--- src/rtl/ae_seq_core.sv ---
// Self-sequencing fixed-point autoencoder core: fetches instructions from an external ROM and executes them on a register file.
// Latency: 2 cycles per instruction (FETCH, EXEC); done pulses the cycle after HALT executes.
// Backpressure: none; start is taken only in IDLE and host writes are dropped while busy.
//
// Ports: clock/reset (async active-high); start/busy/done/illegal run control and status;
// pc and instr_addr (ROM address, equal to pc); instr_data (combinational ROM data);
// host_we/host_addr/host_wdata/host_rdata give host access to the register file.
module ae_seq_core #(
    parameter int DATA_W = 16,
    parameter int FRAC_W = 8,
    parameter int ADDR_W = 4,
    parameter int PC_W   = 5,
    localparam int INSTR_W = 4 + 3 * ADDR_W
) (
    input  logic               clock,
    input  logic               reset,
    input  logic               start,
    output logic               busy,
    output logic               done,
    output logic               illegal,
    output logic [PC_W-1:0]    pc,
    output logic [PC_W-1:0]    instr_addr,
    input  logic [INSTR_W-1:0] instr_data,
    input  logic               host_we,
    input  logic [ADDR_W-1:0]  host_addr,
    input  logic [DATA_W-1:0]  host_wdata,
    output logic [DATA_W-1:0]  host_rdata
);

    localparam int DEPTH = 2 ** ADDR_W;
    localparam int IMM_W = 2 * ADDR_W;
    // Intermediate width: wide enough for any sum or shifted product before saturation.
    localparam int WW    = 2 * DATA_W + 2;

    localparam logic signed [WW-1:0] SAT_HI = {{(WW-DATA_W+1){1'b0}}, {(DATA_W-1){1'b1}}};
    localparam logic signed [WW-1:0] SAT_LO = {{(WW-DATA_W+1){1'b1}}, {(DATA_W-1){1'b0}}};
    localparam logic [DATA_W-1:0] MAX_D = {1'b0, {(DATA_W-1){1'b1}}};
    localparam logic [DATA_W-1:0] MIN_D = {1'b1, {(DATA_W-1){1'b0}}};

    localparam logic [DATA_W-1:0] ONE  = DATA_W'(1) << FRAC_W;
    localparam logic [DATA_W-1:0] HALF = ONE >> 1;
    localparam logic [DATA_W-1:0] C58  = DATA_W'(5) << (FRAC_W - 3);   // 5/8
    localparam logic [DATA_W-1:0] C27  = DATA_W'(27) << (FRAC_W - 5);  // 27/32
    // Breakpoints compared in a wider field because 5*ONE may not fit DATA_W.
    localparam logic [DATA_W+2:0] T_ONE = (DATA_W+3)'(1) << FRAC_W;
    localparam logic [DATA_W+2:0] T_19  = (DATA_W+3)'(19) << (FRAC_W - 3);
    localparam logic [DATA_W+2:0] T_5   = (DATA_W+3)'(5) << FRAC_W;

    localparam logic [3:0] OP_ADD  = 4'd1,  OP_SUB  = 4'd2,  OP_MUL  = 4'd3,
                           OP_ADDR = 4'd4,  OP_MULR = 4'd5,  OP_SIG  = 4'd6,
                           OP_DSIG = 4'd7,  OP_MAC  = 4'd8,  OP_SETC = 4'd9,
                           OP_DJNZ = 4'd10, OP_HALT = 4'd15;

    typedef enum logic [1:0] {S_IDLE, S_FETCH, S_EXEC} state_t;

    state_t              state, state_nxt;
    logic [INSTR_W-1:0]  ir;
    logic [IMM_W-1:0]    loop_cnt;
    logic [DATA_W-1:0]   regs [DEPTH];

    logic [3:0]          opcode;
    logic [ADDR_W-1:0]   ra_idx, rb_idx, rd_idx;
    logic [IMM_W-1:0]    imm;
    logic [DATA_W-1:0]   ra_val, rb_val, rd_val, res;
    logic                wr_en;

    function automatic logic signed [WW-1:0] sx(input logic [DATA_W-1:0] v);
        return {{(WW-DATA_W){v[DATA_W-1]}}, v};
    endfunction

    function automatic logic [DATA_W-1:0] sat(input logic signed [WW-1:0] v);
        if (v > SAT_HI)      return MAX_D;
        else if (v < SAT_LO) return MIN_D;
        else                 return v[DATA_W-1:0];
    endfunction

    function automatic logic [DATA_W-1:0] relu(input logic [DATA_W-1:0] v);
        return v[DATA_W-1] ? '0 : v;
    endfunction

    // Full-width product, arithmetic shift (floor), then saturate.
    function automatic logic [DATA_W-1:0] fx_mul(input logic [DATA_W-1:0] a, input logic [DATA_W-1:0] b);
        logic signed [2*DATA_W-1:0] ae, be, p, sh;
        ae = {{DATA_W{a[DATA_W-1]}}, a};
        be = {{DATA_W{b[DATA_W-1]}}, b};
        p  = ae * be;
        sh = p >>> FRAC_W;
        return sat({{2{sh[2*DATA_W-1]}}, sh});
    endfunction

    function automatic logic [DATA_W-1:0] sigmoid(input logic [DATA_W-1:0] x);
        logic [DATA_W-1:0] a, y;
        logic [DATA_W+2:0] aw;
        if (x == MIN_D)       a = MAX_D;        // |min| is not representable
        else if (x[DATA_W-1]) a = ~x + DATA_W'(1);
        else                  a = x;
        aw = {3'b000, a};
        if (aw >= T_5)        y = ONE;
        else if (aw >= T_19)  y = (a >> 5) + C27;
        else if (aw >= T_ONE) y = (a >> 3) + C58;
        else                  y = (a >> 2) + HALF;
        return x[DATA_W-1] ? ONE - y : y;
    endfunction

    assign busy       = (state != S_IDLE);
    assign instr_addr = pc;
    assign host_rdata = regs[host_addr];

    assign opcode = ir[INSTR_W-1 -: 4];
    assign ra_idx = ir[3*ADDR_W-1:2*ADDR_W];
    assign rb_idx = ir[2*ADDR_W-1:ADDR_W];
    assign rd_idx = ir[ADDR_W-1:0];
    assign imm    = ir[2*ADDR_W-1:0];
    assign ra_val = regs[ra_idx];
    assign rb_val = regs[rb_idx];
    assign rd_val = regs[rd_idx];

    // Datapath: result and write enable for the instruction held in ir.
    always_comb begin
        res   = '0;
        wr_en = 1'b0;
        case (opcode)
            OP_ADD:  begin res = sat(sx(ra_val) + sx(rb_val));                     wr_en = 1'b1; end
            OP_SUB:  begin res = sat(sx(ra_val) - sx(rb_val));                     wr_en = 1'b1; end
            OP_MUL:  begin res = fx_mul(ra_val, rb_val);                           wr_en = 1'b1; end
            OP_ADDR: begin res = relu(sat(sx(ra_val) + sx(rb_val)));               wr_en = 1'b1; end
            OP_MULR: begin res = relu(fx_mul(ra_val, rb_val));                     wr_en = 1'b1; end
            OP_SIG:  begin res = sigmoid(ra_val);                                  wr_en = 1'b1; end
            OP_DSIG: begin res = fx_mul(ra_val, sat(sx(ONE) - sx(ra_val)));        wr_en = 1'b1; end
            OP_MAC:  begin res = sat(sx(rd_val) + sx(fx_mul(ra_val, rb_val)));     wr_en = 1'b1; end
            default: begin res = '0;                                               wr_en = 1'b0; end
        endcase
    end

    always_comb begin
        state_nxt = state;
        case (state)
            S_IDLE:  if (start) state_nxt = S_FETCH;
            S_FETCH: state_nxt = S_EXEC;
            S_EXEC:  state_nxt = (opcode == OP_HALT) ? S_IDLE : S_FETCH;
            default: state_nxt = S_IDLE;
        endcase
    end

    always_ff @(posedge clock or posedge reset) begin
        if (reset) begin
            state    <= S_IDLE;
            pc       <= '0;
            loop_cnt <= '0;
            ir       <= '0;
            done     <= 1'b0;
            illegal  <= 1'b0;
            for (int i = 0; i < DEPTH; i++) regs[i] <= '0;
        end else begin
            state <= state_nxt;
            done  <= 1'b0;
            case (state)
                S_IDLE: begin
                    if (host_we) regs[host_addr] <= host_wdata;
                    if (start) begin
                        pc       <= '0;
                        loop_cnt <= '0;
                        illegal  <= 1'b0;
                    end
                end
                S_FETCH: ir <= instr_data;
                S_EXEC: begin
                    if (wr_en) regs[rd_idx] <= res;
                    pc <= pc + PC_W'(1);
                    case (opcode)
                        OP_SETC: loop_cnt <= imm;
                        OP_DJNZ: begin
                            if (loop_cnt > IMM_W'(1)) begin
                                loop_cnt <= loop_cnt - IMM_W'(1);
                                pc       <= imm[PC_W-1:0];
                            end else begin
                                loop_cnt <= '0;
                            end
                        end
                        OP_HALT: begin
                            pc   <= pc;
                            done <= 1'b1;
                        end
                        4'd11, 4'd12, 4'd13, 4'd14: illegal <= 1'b1;
                        default: ;
                    endcase
                end
                default: ;
            endcase
        end
    end

endmodule

--- config.mk ---
export PLATFORM = ihp-sg13g2
export DESIGN_NAME = ae_seq_core
export DESIGN_NICKNAME = d
export VERILOG_FILES = /design/src/rtl/ae_seq_core.sv
export SDC_FILE = /design/constraint.sdc
export NUM_CORES = 2
export LEC_CHECK = 0
export ABC_CLOCK_PERIOD_IN_PS = 8600
export BUFFER_PORTS_ARGS = -buffer_cell sg13g2_buf_2
export CAP_MARGIN = 15
export CORE_ASPECT_RATIO = 1.75
export CORE_MARGIN = 20
export CORE_UTILIZATION = 60
export CTS_BUF_LIST = sg13g2_buf_8
export DETAILED_ROUTE_END_ITERATION = 16
export GPL_TIMING_DRIVEN = 0
export HOLD_SLACK_MARGIN = 0.02
export PLACE_DENSITY_LB_ADDON = 0.05
export REMOVE_ABC_BUFFERS = 1
export SLEW_MARGIN = 20
export SYNTH_ARGS = -nofsm -noshare
export SYNTH_HDL_FRONTEND = slang
export SYNTH_SLANG_ARGS = --single-unit
--- constraint.sdc ---
create_clock -name clock -period 8.6 [get_ports clock]
set_input_delay 1.29 -clock clock [delete_from_list [all_inputs] [get_ports clock]]
set_output_delay 1.29 -clock clock [all_outputs]
set_load 0.005 [all_outputs]
==> flow_metrics.tcl <==
set metrics [dict create \
    status "finished clean" \
    cts_root_buf "buf_8" \
    dpl_cell_area_sq_mm 0.09520 \
    routed_via_density 8.078 \
    grt_first_pass_wirelength_um 497800 \
    drive_gt1_frac 0.09235 \
    grt_max_degree 9 \
    yosys-top-cells-count "922 x buf_1, 784 x nand2_1, 781 x xnor2_1" \
    period_minus_slack_ns 8.411 \
    cp-start-kind "flop" \
    dp.cells 7727 \
    nNetsFinal 8310 \
    core_area_sq_mm 0.1751 \
    worstPathRequired_ns 8.80 \
    ys_warn_count 1 \
    grt_pass1_vias 57220 \
    antenna_left 0 \
    vias 66830 \
    synth_area_sq_mm 0.1060 \
    first_pass_iters 6 \
    holdBufCountCts 0 \
    seq_area_frac_synth 0.1336 \
    fin_skew_ns 0.01924 \
    grt_overflow 0 \
    io_pins 69 \
    synth_top_cells_by_area "dfrbpq_1 13%, xnor2_1 11%, mux4_1 11%, a21oi_1 6.4%, buf_1 6.3%" \
    hp-class "reg2reg" \
    yosys.area.top_type "dfrbpq_1" \
    htreeDepth 3 \
    final_cell_area_sq_mm 0.1032 \
    drc 0 \
    rsz0062_at_grt "yes" \
    worstPathMaxFanout 8 \
    clockBufferDepth 3 \
    syn_to_final_growth_pct -2.574 \
    netlist_instances 8386 \
    antenna_cells 0 \
    drt_iter0_markers 8181 \
    tightest_slew_ns 0.9311 \
    rows 146 \
    fmax_mhz 118.9 \
    worst_ep_arrival_time_ns 8.61 \
    initial_core_util 0.6052 \
    clk_pin_slew_ns 0.04 \
    wl_um 365700 \
    die_h_um 595.9 \
    antenna_found_initial 0 \
    drv_cap 0 \
    synth_most_common_cell "buf_1" \
    grt.total_usage 0.2135 \
    stdcell_count 8273 \
    hold_viol_final 0 \
    synth_seq_cells 289 \
    cts_tree "built" \
    synth_ff_type "dfrbpq_1" \
    finalCritPeriodShare 0.9781 \
    final-setup-viol-count 0 \
    slew_headroom 0.6287 \
    portBuffers 68 \
    taps 0 \
    clock_latency_ns 0.33 \
    cpPeakStageDelay_ns 0.29 \
    path_class "reg2reg" \
    slowest_stage "buf_1" \
    slew_viol_final 0 \
    routabilityCongestion 0.5759 \
    numClockSinks 289 \
    synth_top_area_frac 0.1336 \
    synth_cell_types 43 \
    drv_fanout 0 \
    critical_path.most_common_cell "buf_2" \
    dp_hpwl_um 294900 \
    endpoint_kind "flop" \
    die_area_sq_mm 0.2132 \
    wl_per_cell_um 44.20 \
    avgSynthCellArea_sq_um 12.64 \
    cts_buffers 46 \
    die_width_um 357.7 \
]
-- worst max-delay path, delay by kind of cell (launching register included) --
| kind | cells | cell delay [ns] |
|---|---|---|
| compound gates | 19 | 2.49 |
| flops | 1 | 0.26 |
| xor+xnor | 4 | 0.56 |
| buf+inv | 18 | 2.74 |
| simple gates | 12 | 1.79 |
| mux | 2 | 0.43 |
-- worst paths after layout --
kind / from / endpoint / slack [ns] / cells after the start
setup / recovery: ir[6]$_DFFE_PP0P_ / regs[60]$_DFFE_PP0P_ / 0.19 / 55
hold / removal: loop_cnt[2]$_DFFE_PP0P_ / loop_cnt[2]$_DFFE_PP0P_ / 0.30 / 2
setup reg to reg: ir[6]$_DFFE_PP0P_ / regs[60]$_DFFE_PP0P_ / 0.19 / 55
hold reg to reg: loop_cnt[2]$_DFFE_PP0P_ / loop_cnt[2]$_DFFE_PP0P_ / 0.30 / 2
max in group asynchronous: reset / loop_cnt[1]$_DFFE_PP0P_ / 6.06 / 7
min in group asynchronous: reset / regs[25]$_DFFE_PP0P_ / 1.68 / 4
-- flip-flops by register name, indices dropped and copies added (netlist names) --
| signal | cells |
|---|---|
| done | 1 |
| state | 2 |
| instr_addr | 5 |
| loop_cnt | 8 |
| ir | 16 |
| illegal | 1 |
| regs | 256 |
-- stage by stage --
step / setup TNS, ns / hold slack [ns] / setup WS [ns] / utilization
6_report: 0 / 0.3005 / 0.1886 / 0.5896
5_1_grt: -7.953 / 0.3223 / -0.1295 / 0.5896
4_1_cts: 0 / 0.3042 / 0.002351 / 0.5704
3_5_place_dp: -776.80 / 0.2941 / -3.562 / 0.5437
3_3_place_gp: -1882.19 / 0.2905 / -7.804 / 0.5085
2_1_floorplan: -316.68 / 0.2675 / -1.584 / -
-- area by class of cell --
type | count | area [sq um]
inverters | 379 | 2068
multi-input cells | 6142 | 72720
clock inverters | 2 | 23.59
fillers | 10060 | 71860
repair buffers | 1412 | 13100
flip-flops and latches | 289 | 14170
clock buffers | 49 | 1156
-- cell usage in the layout, fill, tap and decap left out, drive strengths merged --
cell,synthesis,layout
inv,379,381
mux2,62,62
nor3,145,145
or2,115,115
buf,1562,1461
and3,42,42
a221oi,317,317
a21o,193,193
nand3b,33,33
or4,18,18
nand2b,193,193
nor2b,88,88
o21ai,623,623
or3,44,44
nand4,71,71
mux4,295,295
and4,20,20
and2,164,164
nor2,542,542
nand2,792,792
nor4,31,31
xnor2,781,781
dfrbpq,289,289
nand3,184,184
a21oi,753,753
xor2,245,245
a22oi,391,391
-- timing repair --
item                                    4_1_cts  5_1_grt
endpoints found under the setup margin      256      256
setup buffers                               279      258
pin swaps                                   176      217
resized for setup                           322      313
-- per-layer routing --
| layer | vias to the layer above | GRT usage | share of wire | wire length (um) |
|---|---|---|---|---|
| Metal2 | 31040 | 0.5138 | 0.41 | 150400 |
| Metal4 | 623 | 0.1107 | 0.24 | 86150 |
| Metal3 | 6425 | 0.2616 | 0.34 | 124000 |
| Metal1 | 28740 | - | - | - |
| Metal5 | - | 0.004110 | 0.014 | 5094 |
-- kinds of logic after synthesis --
family                    share of synthesized area
DFF                                          0.1336
buffers and inverters                        0.1851
and+or+nand+nor                              0.1992
AOI/OAI and AO/OA                            0.2248
xor gates and xnor gates                     0.1406
muxes                                        0.1167
Power is left out: the tool's default activity adds up to more than one toggle a clock period on the data nets, which glitch-free logic cannot reach.
